==> src/rtl/imem_loader_pkg.sv <==
// Shared constants for the instruction-memory boot loader: FSM encodings, widths, default magic.
package imem_loader_pkg;

    localparam int unsigned BYTE_W = 8;
    localparam int unsigned WORD_W = 32;
    localparam int unsigned ADDR_W = 32;
    localparam int unsigned CNT_W  = 16;

    localparam logic [BYTE_W-1:0] DEF_MAGIC = 8'hA5;

    localparam logic [2:0] S_IDLE   = 3'd0;
    localparam logic [2:0] S_CNT_LO = 3'd1;
    localparam logic [2:0] S_CNT_HI = 3'd2;
    localparam logic [2:0] S_DATA   = 3'd3;
    localparam logic [2:0] S_CSUM   = 3'd4;
    localparam logic [2:0] S_DONE   = 3'd5;
    localparam logic [2:0] S_ERROR  = 3'd6;

endpackage

==> src/rtl/imem_loader_byte_packer.sv <==
// Little-endian 8->32 assembler: collects three bytes, the fourth completes the word combinationally.
module byte_packer
    import imem_loader_pkg::*;
(
    input  logic              clk,
    input  logic              reset_n,
    input  logic              clear,
    input  logic              byte_en,
    input  logic [BYTE_W-1:0] byte_in,
    output logic              word_valid_c,
    output logic [WORD_W-1:0] word_c
);

    logic [1:0]            byte_idx;
    logic [3*BYTE_W-1:0]   lo_bytes;

    always_ff @(posedge clk or negedge reset_n) begin
        if (!reset_n) begin
            byte_idx <= 2'd0;
            lo_bytes <= '0;
        end else if (clear) begin
            byte_idx <= 2'd0;
            lo_bytes <= '0;
        end else if (byte_en) begin
            byte_idx <= byte_idx + 2'd1;
            case (byte_idx)
                2'd0:    lo_bytes[7:0]   <= byte_in;
                2'd1:    lo_bytes[15:8]  <= byte_in;
                2'd2:    lo_bytes[23:16] <= byte_in;
                default: lo_bytes        <= lo_bytes;
            endcase
        end
    end

    // Fourth byte goes straight to the output so the word register can capture it on the same edge.
    assign word_valid_c = byte_en && !clear && (byte_idx == 2'd3);
    assign word_c       = {byte_in, lo_bytes};

endmodule

==> src/rtl/imem_loader.sv <==
// Boot-time imem writer: framed byte stream -> word writes, holds CPU in reset until image is loaded.
// Optional trailing XOR checksum byte when IMEM_LOADER_CHECKSUM_EN is defined.
module imem_loader
    import imem_loader_pkg::*;
#(
    parameter int unsigned        DEPTH_WORDS = 128,
    parameter logic [ADDR_W-1:0]  BASE_ADDR   = 32'h0,
    parameter logic [BYTE_W-1:0]  MAGIC       = DEF_MAGIC
) (
    input  logic              clk,
    input  logic              reset_n,
    input  logic              start,
    input  logic              in_valid,
    input  logic [BYTE_W-1:0] in_data,
    output logic              in_ready,
    output logic              mem_we,
    output logic [ADDR_W-1:0] mem_addr,
    output logic [WORD_W-1:0] mem_wdata,
    output logic              done,
    output logic              error,
    output logic              cpu_reset_n
);

    logic [2:0]        state, state_nxt;
    logic [BYTE_W-1:0] n_lo, n_lo_nxt;
    logic [CNT_W-1:0]  n_words, n_words_nxt;
    logic [CNT_W-1:0]  word_cnt, word_cnt_nxt;
    logic [ADDR_W-1:0] addr_nxt;
    logic [WORD_W-1:0] wdata_nxt;
    logic              we_nxt, done_nxt, error_nxt, ready_nxt;
`ifdef IMEM_LOADER_CHECKSUM_EN
    logic [BYTE_W-1:0] csum, csum_nxt;
`endif

    logic              accept;
    logic              pk_clear, pk_en;
    logic              word_valid_c;
    logic [WORD_W-1:0] word_c;
    logic [CNT_W-1:0]  n_c;

    assign accept   = in_valid && in_ready;
    assign pk_clear = accept && (state == S_IDLE) && (in_data == MAGIC);
    assign pk_en    = accept && (state == S_DATA);
    assign n_c      = {in_data, n_lo};

    byte_packer u_packer (
        .clk          (clk),
        .reset_n      (reset_n),
        .clear        (pk_clear),
        .byte_en      (pk_en),
        .byte_in      (in_data),
        .word_valid_c (word_valid_c),
        .word_c       (word_c)
    );

    // State and registered outputs
    always_ff @(posedge clk or negedge reset_n) begin
        if (!reset_n) begin
            state       <= S_IDLE;
            n_lo        <= '0;
            n_words     <= '0;
            word_cnt    <= '0;
            in_ready    <= 1'b1;
            mem_we      <= 1'b0;
            mem_addr    <= BASE_ADDR;
            mem_wdata   <= '0;
            done        <= 1'b0;
            error       <= 1'b0;
            cpu_reset_n <= 1'b0;
`ifdef IMEM_LOADER_CHECKSUM_EN
            csum        <= '0;
`endif
        end else begin
            state       <= state_nxt;
            n_lo        <= n_lo_nxt;
            n_words     <= n_words_nxt;
            word_cnt    <= word_cnt_nxt;
            in_ready    <= ready_nxt;
            mem_we      <= we_nxt;
            mem_addr    <= addr_nxt;
            mem_wdata   <= wdata_nxt;
            done        <= done_nxt;
            error       <= error_nxt;
            cpu_reset_n <= done_nxt;
`ifdef IMEM_LOADER_CHECKSUM_EN
            csum        <= csum_nxt;
`endif
        end
    end

    // Next-state and output decode
    always_comb begin
        state_nxt    = state;
        n_lo_nxt     = n_lo;
        n_words_nxt  = n_words;
        word_cnt_nxt = word_cnt;
        we_nxt       = 1'b0;
        wdata_nxt    = mem_wdata;
        addr_nxt     = mem_addr;
`ifdef IMEM_LOADER_CHECKSUM_EN
        csum_nxt     = csum;
`endif

        if (mem_we) begin
            addr_nxt = mem_addr + ADDR_W'(4);
        end

        case (state)
            S_IDLE: begin
                if (pk_clear) begin
                    state_nxt    = S_CNT_LO;
                    word_cnt_nxt = '0;
`ifdef IMEM_LOADER_CHECKSUM_EN
                    csum_nxt     = '0;
`endif
                end
            end
            S_CNT_LO: begin
                if (accept) begin
                    n_lo_nxt  = in_data;
                    state_nxt = S_CNT_HI;
`ifdef IMEM_LOADER_CHECKSUM_EN
                    csum_nxt  = csum ^ in_data;
`endif
                end
            end
            S_CNT_HI: begin
                if (accept) begin
                    n_words_nxt = n_c;
`ifdef IMEM_LOADER_CHECKSUM_EN
                    csum_nxt    = csum ^ in_data;
`endif
                    if (n_c > CNT_W'(DEPTH_WORDS)) begin
                        state_nxt = S_ERROR;
                    end else if (n_c == '0) begin
`ifdef IMEM_LOADER_CHECKSUM_EN
                        state_nxt = S_CSUM;
`else
                        state_nxt = S_DONE;
`endif
                    end else begin
                        state_nxt = S_DATA;
                    end
                end
            end
            S_DATA: begin
`ifdef IMEM_LOADER_CHECKSUM_EN
                if (accept) begin
                    csum_nxt = csum ^ in_data;
                end
`endif
                if (word_valid_c) begin
                    we_nxt       = 1'b1;
                    wdata_nxt    = word_c;
                    word_cnt_nxt = word_cnt + CNT_W'(1);
                    if (word_cnt == n_words - CNT_W'(1)) begin
`ifdef IMEM_LOADER_CHECKSUM_EN
                        state_nxt = S_CSUM;
`else
                        state_nxt = S_DONE;
`endif
                    end
                end
            end
`ifdef IMEM_LOADER_CHECKSUM_EN
            S_CSUM: begin
                if (accept) begin
                    state_nxt = (in_data == csum) ? S_DONE : S_ERROR;
                end
            end
`endif
            S_DONE, S_ERROR: begin
                if (start) begin
                    state_nxt = S_IDLE;
                    addr_nxt  = BASE_ADDR;
                end
            end
            default: begin
                state_nxt = S_IDLE;
            end
        endcase

        // done trails entry into DONE by a cycle so it rises after the final write strobe
        done_nxt  = (state == S_DONE) && (state_nxt == S_DONE);
        error_nxt = (state_nxt == S_ERROR);
        ready_nxt = (state_nxt != S_DONE) && (state_nxt != S_ERROR);
    end

endmodule

==> config.mk <==
export PLATFORM = asap7
export DESIGN_NAME = imem_loader
export DESIGN_NICKNAME = d
export VERILOG_FILES = /design/src/rtl/imem_loader_pkg.sv /design/src/rtl/imem_loader_byte_packer.sv /design/src/rtl/imem_loader.sv
export SDC_FILE = /design/constraint.sdc
export NUM_CORES = 1
export LEC_CHECK = 0
export ABC_AREA = 1
export BUFFER_PORTS_ARGS = -buffer_cell BUFx2_ASAP7_75t_R
export CAP_MARGIN = 20
export CORE_MARGIN = 1
export CORE_UTILIZATION = 26
export CORNER = TC
export DETAILED_ROUTE_END_ITERATION = 6
export GPL_TIMING_DRIVEN = 1
export SETUP_SLACK_MARGIN = 15.0
export SYNTH_ARGS = -nofsm -noshare
export SYNTH_HDL_FRONTEND = slang
export SYNTH_HIERARCHICAL = 1
export SYNTH_MINIMUM_KEEP_SIZE = 0
export SYNTH_SLANG_ARGS = --single-unit
==> constraint.sdc <==
# times in ps, capacitances in fF
create_clock -name clk -period 660 [get_ports clk]
set_clock_uncertainty 10 [all_clocks]
set_input_delay 0 -clock clk [delete_from_list [all_inputs] [get_ports clk]]
set_output_delay 0 -clock clk [all_outputs]
set_load 1 [all_outputs]
After elaboration in Yosys (flattened, before gate mapping)
Index checks and enable logic that the tools add are counted.
{ "word_totals": {"reg_bits": 137, "output_inout_bits": 69, "word_cells": 84} }
{ "op_classes": {"add_sub_neg": 4, "n_lt_le_gt_ge": 1, "n_eq_ne": 16, "muxes": 24, "n_reduce_logical": 25} }
{ "ops": {"columns": ["cell", "n"], "rows": [
  ["$mux W32", 3],
  ["$mux W24", 2],
  ["$add A32 B3 Y32 const B", 1],
  ["$mux W16", 2],
  ["$pmux W16 S2", 1],
  ["$mux W3", 8],
  ["$mux W8", 3],
  ["$add A16 B1 Y16 const B", 1],
  ["$eq A16 B16 Y1", 1],
  ["$gt A16 B8 Y1 const B", 1],
  ["$logic_not A16 Y1", 1],
  ["$sub A16 B1 Y16 const B", 1],
  ["$pmux W3 S5", 1],
  ["$eq A3 B3 Y1 const B", 4],
  ["$reduce_and A2 Y1", 6],
  ["$reduce_bool A2 Y1", 5],
  ["$eq A8 B8 Y1 const B", 1],
  ["$logic_and A1 B1 Y1", 8],
  ["$eq A3 B2 Y1 const B", 2],
  ["$ne A3 B3 Y1 const B", 2],
  ["$eq A2 B2 Y1 const B", 2],
  ["$mux W2", 2],
  ["$ne A2 B1 Y1 const B", 2],
  ["$eq A3 B1 Y1 const B", 1],
  ["other kinds (8)", 9]
]} }

Longest topological paths before layout
Gate-level depths: netlist (run 1).
{ "logic_depth": {"ltp_word": 10, "ltp_mapped": 15, "depth_no_buf": 13} }

Cells and area by module
Netlist (run 1), hierarchy kept.
{ "modules_own_cells": {"columns": ["mod", "instances", "cells_per_inst", "area_each_um2", "seq_area_each_um2"], "rows": [
  ["imem_loader", 1, 692, 93.399, 41.320],
  ["byte_packer", 1, 163, 22.234, 9.856]
]} }

Worst setup path after synthesis (run 1)
Ideal clock, no wire load.
{ "synth_timing": {"path_type": "register -> register", "startpoint": "reg state[1]", "endpoint": "reg word_cnt[2]", "setup_ps": 20.9, "t_arrival_ps": 460.9, "required_time_ps": 629.1, "setup_slack_ps": 168.2, "stages_incl_launch_ff": 16, "period_less_slack_ps": 491.8, "path_cell_list": "DFFASRHQNx1 > INVx1 > AND3x1 > BUFx2 > BUFx2 > AND2x2 > INVx2 > NOR2x2 > AND3x1 > AND2x2 > BUFx12f > NOR2x2 > INVx2 > NAND2x1 > NAND2x1 > AND3x1"} }
{ "synth_between": {"word_cells_on_any_way": 13, "classes_between": "3 x eq/ne; 1 x mux; 9 x reduce/logical"} }
{ "synth_lines": {"columns": ["item", "line", "rtl"], "rows": [
  ["start: declaration", "imem_loader.sv:24", "logic [2:0] state, state_nxt;"],
  ["start signal: assignment", "imem_loader.sv:74", "state <= state_nxt;"],
  ["$eq A3 B2 Y1", "imem_loader.sv:43", "assign pk_en = accept && (state == S_DATA);"],
  ["$logic_and A1 B1 Y1", "imem_loader.sv:43", null],
  ["via pk_en", "imem_loader.sv:36", "logic pk_clear, pk_en;"],
  ["$logic_and A1 B1 Y1 (2 in a row)", "imem_loader_byte_packer.sv:36", "assign word_valid_c = byte_en && !clear && (byte_idx == 2'd3);"],
  ["via word_valid_c", "imem_loader.sv:37", "logic word_valid_c;"],
  ["$ne A2 B1 Y1 (no line)", null, null],
  ["$reduce_and A3 Y1 (no line)", null, null],
  ["end signal: assignment", "imem_loader.sv:77", "word_cnt <= word_cnt_nxt;"],
  ["end: declaration", "imem_loader.sv:27", "logic [CNT_W-1:0] word_cnt, word_cnt_nxt;"]
]} }
The timed path passes the listed nets, and every way through them passes these cells.
A chain may end at the register's enable or synchronous reset.

Worst setup path in the final report (run 1)
{ "layout_timing": {"startpoint": "reg state[2]", "endpoint": "reg word_cnt[4]"} }
{ "layout_between": {"elab_chain_len": 8, "word_cells_on_any_way": 13, "classes_between": "3 x eq/ne; 1 x mux; 9 x reduce/logical"} }
{ "layout_lines": {"columns": ["item", "line", "rtl"], "rows": [
  ["$logic_not A3 Y1", "imem_loader.sv:42", "assign pk_clear = accept && (state == S_IDLE) && (in_data == MAGIC);"],
  ["$logic_and A1 B1 Y1 (2 in a row)", "imem_loader.sv:42", null],
  ["via pk_clear", "imem_loader.sv:36", null],
  ["$logic_not A1 Y1", "imem_loader_byte_packer.sv:36", null],
  ["$logic_and A1 B1 Y1 (2 in a row)", "imem_loader_byte_packer.sv:36", null],
  ["via word_valid_c", "imem_loader.sv:37", null],
  ["$ne A2 B1 Y1 (no line)", null, null],
  ["$reduce_and A3 Y1 (no line)", null, null]
]} }
The timed path passes the listed nets, and every way through them passes these cells.

==> results.md, run 1 <==
Hold path:
- In this run the worst hold path is classified as in2reg.

Synthesis:
- The number of different library cells used by synthesis comes to 39.
- The most used standard cell by instance count after synthesis is INVx1.
- For this run, the number of Yosys warnings is 33.
- The number of synthesized register bits is 135.
- The cell type with the largest total area after synthesis is DFFASRHQNx1.
- The area share of the largest cell type after synthesis is 44.3%.
- The post-synthesis area per instance is 0.135 sq um.
- The top flip-flop cell by instance count after synthesis is DFFASRHQNx1.
- By area the synthesized netlist is led by DFFASRHQNx1 (44%), INVx1 (6.4%), AND3x1 (6.4%), NAND2x1 (5.7%), AO21x1 (5.4%).
- Counting instances in the post-synthesis netlist gives the leading cell types as INVx1 (169), DFFASRHQNx1 (135), AND3x1 (84).
- After synthesis, the share of flip-flops with an asynchronous set or reset is 100%.
- The area of the mapped netlist is 116 sq um.
- For this run, the register share of the synthesized area comes to 44.3%.
- The synthesized netlist cell count is 855.

Critical path:
- The slowest stage of the critical path belongs to the cell DFFASRHQNx1.
- For flop-to-flop paths, the worst setup slack is 165 ps.
- The arrival time at the worst endpoint is 549 ps.
- The category of the critical setup timing path is reg2reg.
- On the worst path, the slowest cell contributes a delay of 73 ps.
- The worst setup path is captured at a register.
- The highest net fanout along the worst path is 34.
- The category of the worst setup path launch point is a register.
- The top cell family by delay on the critical path is simple AND/OR/NAND/NOR gates.
- The signal on the critical path passes through INVx1 > NOR2x1 > AND5x2 > INVx1 > AND3x1 > AND2x2 > INVx1 > BUFx3 > AO21x1 > NAND2x1 > AND3x1.
- The start point of the critical path is state[2].
- The required time at the worst-slack endpoint is 715 ps.
- The number of cell instances on the worst register-to-register path is 11.
- The critical path buffer and inverter count is 4.
- The endpoint of the worst register-to-register path is word_cnt[4].
- The critical path endpoint is word_cnt[4].
- The worst register-to-register path begins at state[2].
- In this run the number of cells on the critical path is 11.
- The most used cell along the critical path is INVx1.

Timing:
- At the pin with the least slew margin, the transition time is 189 ps.
- The total setup violations reported at the end of the flow is 0.
- The number of pins with negative max-slew slack in the final report is 0.
- The worst pin sits at a relative slew slack of 41.1%.
- Setup repair after global routing left no endpoint under its margin.
- The setup TNS after final layout is 0 ps.
- The number of endpoints with negative hold slack in the final report is 0.
- The post-layout minimum cycle time is 495 ps.
- The final critical path takes up 74.9% of the cycle.
- The peak clock frequency supported by timing is 2020 MHz.
- The worst setup slack after layout is 165 ps.

Die:
- The die is 23.1 microns wide.
- The number of standard-cell rows in the floorplan is 77.
- The region available for standard cell placement spans 438 sq um.
- The die footprint is 533 sq um.
- 81 I/O pins were placed.
- The vertical die dimension is 23.1 microns.
- The initial standard-cell utilization of the core is 26.4%.

Finish:
- The number of filler instances in the final layout is 2069.
- The count of inserted antenna diode cells is 0.
- Once layout is complete, the cells apart from fillers number 1264.
- Of the cells placed in the final design, the portion with a size suffix greater than 1 is 21.4%.
- The area added between synthesis and finish is 18.4%.
- At the end of the flow, the number of nets in the layout was 1109.
- The utilization after layout is 31.3%.

Placement:
- The HPWL after detailed placement is 1.80 mm.
- The routability congestion estimate from global placement is 0.550.
- The worst slack after detailed placement is 170 ps.
- Counting tap cells, the placed design contains a total of 1184 instances.
- Port buffering added 78 buffers.

Power:
- The share of total power in the clock network is 34.7%.
- The switching component of the power is 0.278 mW.
- Total power for the finished layout comes to 0.732 mW.
- The areal power density over the cells is 5350 mW/mm^2.
- The cell-internal power is 0.455 mW.
- In this run the static leakage power is 101 nW.
- The switching part of the total power is 37.9%.
- The combinational share of power is 30.1%.
- The portion of total power attributed to sequential cells is 35.2%.
- The worst voltage drop across the vdd grid is 1.88 mV.

CTS:
- For this design, the CTS-stage hold fixing added 47 buffers.
- The clock transition at the registers of the reported paths is 16 ps.
- TritonCTS built the clock tree.
- Counting every sink on the clock net gives 135.
- In this run the number of H-tree levels came out at 4.
- The post-CTS setup buffer count is 0.
- TritonCTS created 17 clock buffers.
- The clock root buffer master is BUFx4.
- The maximum buffer depth of the clock tree is 2.
- At the later pin of the worst-skew pair, clock insertion delay measures 86 ps.

Flow run:
- The max-cap check violation count is 0.

Drt:
- The routed wire length is 2.51 mm.
- The remaining antenna violation count is 0.
- The violation count after the first detailed-route iteration is 124.
- The wire length per cell is 1.98 microns.
- After detailed routing, the number of vias per cell comes to 6.19.
- The routed layout has 7825 vias.
- The number of iterations in the first detailed-routing pass is 3.
- The DRC violation count after routing is 0.

GRT:
- The global routing usage summed across all routing layers is 5.82%.
- The via count of the first global-routing pass came to 7198.
- Global routing finished with a remaining overflow of 0.
- The maximum number of pins on one net before global-route repair is 75.
- The first global-routing pass estimated 3.89 mm of wire.

Outcome:
- The flow ran to the end, and the final reports show no timing, DRC or antenna violations.
## worst min path at each step
| stage | startpoint | endpoint | slack [ps] | depth (start not counted) |
|---|---|---|---|---|
| finish | start | mem_addr[28] | 2 | 4 |
| floorplan | reset_n | in_ready | -37 | 0 |
| global placement | in_data[5] | n_lo[5] | 29 | 2 |
| CTS | start | state[1] | 0.9 | 8 |
| global route | start | state[1] | 2 | 8 |
| detailed placement | in_data[5] | n_lo[5] | 31 | 2 |
## final cells by class
cell class | count | area [sq um] | share of cell area (%)
Clock buffer | 22 | 4.36 | 3.18
Clock inverter | 10 | 1.01 | 0.735
Inverter | 178 | 7.99 | 5.83
Multi-Input combinational cell | 498 | 52.2 | 38.1
Sequential cell | 135 | 51.2 | 37.4
Tap cell | 154 | 4.49 | 3.28
Tie cell | 137 | 5.99 | 4.38
Timing Repair Buffer | 130 | 9.72 | 7.10
## per-layer routing
metal,part of all wire [%],wire [microns],GRT usage (%)
M2,40,1010,13.7
M4,8.9,224,1.83
M5,2.5,62,1.70
M3,48,1210,11.3
M7,0,0,0
M6,0,0,0
## flip-flops by register name, indices dropped and copies added (netlist names)
| register | flops |
|---|---|
| u_packer/byte_idx | 2 |
| n_words | 16 |
| cpu_reset_n | 1 |
| error | 1 |
| state | 3 |
| mem_wdata | 32 |
| word_cnt | 16 |
| mem_we | 1 |
| u_packer/lo_bytes | 24 |
| n_lo | 8 |
| in_ready | 1 |
| mem_addr | 30 |
## tightest hold or removal path, delay by kind of cell
family | cells | cell delay [ps]
and+or+nand+nor | 1 | 54
buffers and inverters | 2 | 33
AOI/OAI and AO/OA | 1 | 19
## logic make-up (layout without fill, tap and decap cells)
kind of cell / Yosys count / after routing / synth area share (%)
buffers and inverters: 219 / 340 / 10.5
XOR/XNOR: 17 / 17 / 2.37
AO/OA/AOI/OAI: 166 / 166 / 15.2
flip-flops: 135 / 135 / 44.3
other: 3 / 137 / 0.113
AND/OR/NAND/NOR: 315 / 315 / 27.6
## cells in the final DEF (no fill, tap or decap), types with 5 or more instances in the layout
master / synthesis / layout
OA21x2: 8 / 8
XOR2x2: 14 / 14
OR3x1: 5 / 5
AND4x1: 5 / 5
NOR2x1: 69 / 69
NAND2x1: 75 / 75
DFFASRHQNx1: 135 / 135
AOI21x1: 28 / 28
AND3x1: 84 / 84
INVx2: 7 / 7
NOR2x2: 9 / 9
NAND3x1: 19 / 19
AO21x1: 71 / 71
TIEHIx1: 2 / 135
INVx1: 169 / 169
NAND2x2: 10 / 10
NOR3x1: 11 / 11
AND2x2: 16 / 16
OAI21x1: 49 / 49
BUFx10: 0 / 20
BUFx2: 30 / 124
## per-stage QoR
step | cell area [sq um] | hold slack (ps)
6_report | 137 | 1.56
5_1_grt | 137 | 2.20
4_1_cts | 137 | 0.947
3_5_place_dp | 128 | 30.6
3_3_place_gp | 128 | 29.3
2_1_floorplan | 121 | -36.7
## power groups by stage
stage / Clock [mW] / Combinational (mW) / Sequential (mW)
6_report: 0.254 / 0.221 / 0.258
5_1_grt: 0.267 / 0.233 / 0.260
4_1_cts: 0.258 / 0.222 / 0.258
3_5_place_dp: 0 / 0.212 / 0.262
3_3_place_gp: 0 / 0.211 / 0.262
2_1_floorplan: 0 / 0.196 / 0.251
No activity file was read; power rests on OpenSTA's default activity.
==> run 2, diff against run 1 <==
Clock period 660 ps to 440 ps, I/O delays scaled along.
==> results.md, run 2 (synthesized netlist as in run 1, its figures left out) <==
Outcome:
- The run finished with clean final reports.

Hold path:
- The path class of the tightest hold or removal check is in2reg.

CTS:
- The clock transition at the registers of the reported paths was 15 ps (about the same).
- The post-CTS setup buffer count is 0 (unchanged).
- The maximum level of the CTS H-tree is 4 (unchanged).
- The TritonCTS clock tree is built.
- The maximum buffer depth of the clock tree is 2 (unchanged).
- The TritonCTS buffer count is 17 (unchanged).
- The clock network latency to the later pin of the worst-skew pair is 88 ps (about the same).
- The cts-stage hold buffer count is 48 (+2.1%).
- The number of clock sinks is 135 (unchanged).
- The clock root buffer master is BUFx4.

Placement:
- The routability congestion estimate from global placement is 0.555 (+0.91%).
- The final HPWL from detailed placement is 1.83 mm (+1.8%).
- The number of port buffers was 78 (unchanged).

Timing:
- The number of pins with negative max-slew slack in the final report was 0 (unchanged).
- Setup repair after global routing left no endpoint under its margin.
- The post-layout minimum cycle time is 395 ps (-100 ps).
- The total setup violations reported at the end of the flow was 0 (unchanged).
- The worst slew slack as a fraction of its limit is 49.6% (+8.5 points).
- The worst hold slack after final layout is 4.24 ps (+2.69 ps).
- The share of the clock period used by the worst path is 89.7% (+15 points).
- The setup TNS after final layout is 0 ps (unchanged).
- The number of endpoints with negative hold slack in the final report is 0 (unchanged).
- The peak clock frequency supported by timing is 2530 MHz (+25%).
- The actual slew at the worst max-slew pin is 161 ps (-27.3 ps).

Finish:
- The net count of the finished layout is 1118 (+0.81%).
- The flip-flop count of the largest register after layout is 32 (unchanged).
- In the final layout, the registers with the most flip-flops are mem_wdata: 32 flops, mem_addr: 30 flops, u_packer/lo_bytes: 24 flops.
- Leaving out fill and tap cells, the most frequent cell in the layout is INVx1.
- The register with the most flip-flops in the final layout is mem_wdata.
- The utilization after layout came to 31.5% (+0.25 points).
- The count of inserted antenna diode cells was 0 (unchanged).
- The area added between synthesis and finish is 19.4%.
- The top cell types in the final layout, fill and taps aside, are INVx1 (167), DFFASRHQNx1 (135), TIEHIx1 (135).
- The fraction of layout cells with a size suffix above 1 is 22.4% (+1.0 points).

Power:
- The total power came to 1.08 mW (+47%).
- The worst voltage drop across the vdd grid is 2.70 mV (+43%).
- The leakage power summed over all cells is 103 nW (+1.8%).
- The areal power density over the cells is 7820 mW/mm^2 (+46%).

GRT:
- The wire length of the first global-routing pass is 3.99 mm (+2.5%).
- The aggregate global routing overflow is 0 (unchanged).
- The via count of the first global-routing pass is 7426 (+3.2%).
- The maximum number of pins on one net before global-route repair is 83 (+11%).
- The global routing usage summed across all routing layers is 6.02% (+0.20 points).

Critical path:
- The required time at the worst-slack endpoint is 496 ps (-219 ps).
- The arrival time at the worst endpoint came to 451 ps (-99 ps).
- The worst setup path is captured at a register.
- The critical path is of the reg2reg type.
- The highest net fanout along the worst path came to 13 (-62%).
- The category of the worst setup path launch point is a register.

Drt:
- The violation count after the first detailed-route iteration came to 168 (+35%).
- The remaining antenna violation count is 0 (unchanged).
- The wire length per cell came to 2.02 microns (+1.8%).
- The via-per-instance ratio is 6.31 (+1.9%).
- The DRC violation count after routing is 0 (unchanged).
- The count of vias placed by the detailed router came to 8020 (+2.5%).
- The number of iterations in the first detailed-routing pass is 2 (-1).
- The routed wire length is 2.56 mm (+2.4%).

Flow run:
- The max-cap check violation count is 0 (unchanged).

Die:
- The number of standard-cell rows in the floorplan is 77 (unchanged).
- The initial standard-cell utilization of the core is 26.4% (unchanged).
- The vertical die dimension is 23.1 microns (unchanged).
- The die footprint is 533 sq um (unchanged).
- The number of I/O pins is 81 (unchanged).
- The core region area is 438 sq um (unchanged).
- The die extent in x was 23.1 microns (unchanged).
run 2: changes by cell type in the layout (fill, tap and decap cells not counted), moves of 3 or more:
cell | previous run | this run
BUFx3 | 3 | 10
BUFx2 | 124 | 127
INVx6 | 4 | 1
INVx4 | 2 | 5
run 2: metrics by stage:
step / instance area [sq um] / instances / worst slack, ps
final: 138 / 1271 / 45.3
after global routing: 138 / 1271 / 28.1
after CTS: 138 / 1269 / 45.9
after detailed placement: 129 / 1191 / 51.3
after global placement: 129 / 1191 / 55.8
after floorplan: 122 / 989 / 2.23
run 2: area by class of cell:
class                   count  area, sq um
flip-flops and latches    135         51.2
clock inverters             8        0.977
tie cells                 137         5.99
fillers                  2043          300
inverters                 178         8.06
clock buffers              22         4.20
repair buffers            139         10.5
well taps                 154         4.49
multi-input cells         498         52.6
run 2: path summary, 6_finish.rpt:
| check | startpoint | end | slack (ps) | depth (start not counted) |
|---|---|---|---|---|
| max in group asynchronous | reset_n | u_packer/lo_bytes[8] | 310 | 8 |
| worst min-delay path | in_data[3] | n_lo[3] | 4 | 5 |
| worst max-delay path | n_words[1] | in_ready | 45 | 11 |
| min in group asynchronous | reset_n | in_ready | 6 | 7 |
| worst max register to register | n_words[1] | in_ready | 45 | 11 |
| worst min register to register | u_packer/lo_bytes[22] | u_packer/lo_bytes[22] | 47 | 1 |
run 2: where the power goes:
group / switching, mW / leakage [nW] / internal [mW]
Sequential: 0.0594 / 21.6 / 0.325
Combinational: 0.193 / 74.3 / 0.142
Clock: 0.155 / 7.13 / 0.205
Total: 0.407 / 103 / 0.671
run 2: critical path, stage by stage (launching register included):
cell and delay, ps:
DFFASRHQNx1 86, NAND2x2 31, NOR2x2 43, NAND3x1 41
NOR2x1 24, XOR2x2 40, INVx1 16, NAND3x2 17
NOR2x2 17, NAND3x2 19, NAND2x2 16, INVx4 8
run 2: metal layers:
layer	up-vias	GRT usage [%]	wire [microns]
M3	357	11.9	1270
M4	76	2.47	227
M2	4547	13.3	990
M5	0	1.85	80
M7	-	0	0
M6	0	0	0
M1	3040	-	-
==> run 3, diff against run 2 <==
Settings changed: REMOVE_ABC_BUFFERS set to 1.
==> results.md, run 3 (synthesized netlist as in run 1, its figures left out) <==
Placement:
- The routability congestion estimate from global placement is 0.538 (-3.2%).
- The final HPWL from detailed placement came to 1.71 mm (-6.6%).
- The number of port buffers is 78 (unchanged).

Drt:
- The wire length per cell is 1.89 microns (-6.4%).
- The sum of M4 wire segment lengths after detailed routing came to 242 microns (+6.6%).
- The top metal layer carrying routed signals is M5.
- The remaining antenna violation count is 0 (unchanged).
- The number of iterations in the first detailed-routing pass is 3 (+1).
- The DRC violation count after routing is 0 (unchanged).
- The length of routed wiring on M2 is 964 microns (-2.6%).
- The count of vias placed by the detailed router came to 8050 (+0.37%).
- The violation count after the first detailed-route iteration came to 132 (-21%).
- The amount of wire on M3 after detailed routing is 1.17 mm (-7.3%).
- The routed wire length is 2.41 mm (-6.0%).
- The via-per-instance ratio is 6.30 (about the same).

Power:
- The leakage power summed over all cells is 102 nW (-0.74%).
- The share of total power in the clock network is 33.3% (about the same).
- The combinational share of power came to 31.2% (about the same).
- The switching part of the total power came to 39.4% (+1.7 points).
- The worst voltage drop across the vdd grid is 3.36 mV (+24%).
- The portion of total power attributed to sequential cells is 35.5% (about the same).
- The cell-internal power is 0.654 mW (-2.6%).
- The areal power density over the cells was 7810 mW/mm^2 (about the same).
- The switching component of the power came to 0.426 mW (+4.5%).

Critical path:
- The stage delay of the slowest cell on the critical path is 71 ps (-15 ps).
- The arrival time at the worst endpoint is 464 ps (+14 ps).
- The minimum setup slack among reg-to-reg paths was 30 ps (-15 ps).
- The category of the worst setup path launch point is a register.
- The highest net fanout along the worst path is 10 (-3).
- The endpoint kind of the worst setup timing path is a register.
- In this design, the critical path's most frequently occurring cell is AND3x1.
- The required time at the worst-slack endpoint came to 495 ps (about the same).
- The category of the critical setup timing path is reg2reg.
- The slowest cell on the critical path is DFFASRHQNx1.
- Traced cell by cell, the critical path runs through INVx1 > AND3x1 > AND2x2 > INVx2 > NOR2x2 > AND3x1 > AND2x4 > NOR2x2 > INVx3 > NAND2x1 > NAND2x1 > AND3x1.

Timing:
- The total setup violations reported at the end of the flow is 0 (unchanged).
- The actual slew at the worst max-slew pin came to 246 ps (+84.8 ps).
- The peak clock frequency supported by timing came to 2440 MHz (-3.6%).
- The worst hold slack after final layout was 4.79 ps (+0.545 ps).
- The share of the clock period used by the worst path is 93.1% (+3.4 points).
- The post-layout minimum cycle time is 410 ps (+14.9 ps).
- The number of endpoints with negative hold slack in the final report was 0 (unchanged).
- The worst slew slack as a fraction of its limit came to 23.1% (-26 points).
- Setup repair after global routing left no endpoint under its margin.
- The number of pins with negative max-slew slack in the final report came to 0 (unchanged).

CTS:
- TritonCTS built the clock tree.
- The maximum level of the CTS H-tree is 4 (unchanged).
- The clock network latency to the later pin of the worst-skew pair came to 89 ps (about the same).
- The TritonCTS buffer count is 17 (unchanged).
- The clock transition at the registers of the reported paths is 16 ps (about the same).
- The clock root buffer master is BUFx4.
- The number of clock sinks is 135 (unchanged).
- The maximum buffer depth of the clock tree is 2 (unchanged).

Finish:
- The top register by number of flip-flops is mem_wdata.
- The register area is 51.2 sq um (unchanged).
- The utilization after layout is 31.6% (+0.047 points).
- The count of inserted antenna diode cells came to 0 (unchanged).
- The area added between synthesis and finish is 19.6%.
- The net count of the finished layout is 1122 (+0.36%).
- In the layout the commonest cells are INVx1 (169), DFFASRHQNx1 (135), TIEHIx1 (135).
- The fraction of layout cells with a size suffix above 1 was 22.3% (-0.12 points).
- The flip-flop count of the largest register after layout was 32 (unchanged).
- The number of filler instances in the final layout came to 1967 (-3.7%).
- The multi-input combinational cell area is 52.3 sq um (-0.67%).
- In the final layout, the registers with the most flip-flops are mem_wdata: 32 flops, mem_addr: 30 flops, u_packer/lo_bytes: 24 flops.
- The most common library cell in the layout ignoring fill and taps is INVx1.

GRT:
- The global routing usage summed across all routing layers is 5.62% (-0.40 points).
- The aggregate global routing overflow is 0 (unchanged).
- The maximum number of pins on one net before global-route repair is 49 (-41%).
- The wire length of the first global-routing pass is 3.82 mm (-4.2%).
- The via count of the first global-routing pass came to 7312 (-1.5%).

Die:
- The die extent in x is 23.1 microns (unchanged).
- The die footprint is 533 sq um (unchanged).
- The vertical die dimension is 23.1 microns (unchanged).
- The number of standard-cell rows in the floorplan was 77 (unchanged).
- The core region area is 438 sq um (unchanged).
- The initial standard-cell utilization of the core is 26.4% (unchanged).
- The number of I/O pins is 81 (unchanged).

Outcome:
- The flow ran to the end, and the final reports show no timing, DRC or antenna violations.

Hold path:
- The type of the tightest min-delay check is in2async.

Flow run:
- The max-cap check violation count is 0 (unchanged).
## run 3: timing repair
item                                    CTS  global route
gates resized for setup                   1             1
setup buffers                             0             2
gates cloned                              0             0
endpoints found under the setup margin    2             3
hold endpoints to repair                171             0
hold buffers                             52             0
pin swaps                                 0             0
## run 3: layout make-up
class                   count  area share (%)
clock buffers              18            2.56
clock inverters            14            1.51
inverters                 178            5.79
multi-input cells         498            37.8
flip-flops and latches    135            37.0
well taps                 154            3.25
tie cells                 137            4.33
repair buffers            143            7.74
## run 3: critical path: cells and delay by family, from the launching register on
family	cells	cell delay, ps
and+or+nand+nor	9	227
DFF	1	71
buffers and inverters	3	73
## run 3: routing by layer
layer / vias to the layer above / GRT usage [%]
M7: - / 0
M6: 0 / 0
M5: 0 / 1.09
M4: 37 / 2.11
M3: 428 / 11.3
M2: 4534 / 13.0
M1: 3051 / -
## run 3: path summary, 6_finish.rpt
kind,to,cells past startpoint,startpoint
max,word_cnt[2],12,state[1]
min,mem_addr[12],6,reset_n
max reg2reg,word_cnt[2],12,state[1]
min reg2reg,mem_addr[30],1,mem_addr[30]
max in group asynchronous,in_ready,5,reset_n
min in group clk,n_words[10],6,in_data[2]
## run 3: through the flow
step / setup WS (ps) / cell area, sq um / TNS [ps] / total power [mW] / instances
after detailed placement: 15.0 / 129 / 0 / 0.712 / 1191
after floorplan: -240 / 117 / -9144 / 0.656 / 948
final: 30.5 / 138 / 0 / 1.08 / 1277
after CTS: 29.3 / 138 / 0 / 1.08 / 1275
after global placement: 19.4 / 129 / 0 / 0.709 / 1191
after global routing: 19.2 / 138 / 0 / 1.12 / 1277
## run 3: power groups by stage
stage	Sequential, mW	Combinational [mW]	Clock, mW
6_report	0.383	0.337	0.359
5_1_grt	0.387	0.356	0.377
4_1_cts	0.385	0.333	0.365
3_5_place_dp	0.391	0.320	0
3_3_place_gp	0.392	0.318	0
2_1_floorplan	0.385	0.271	0
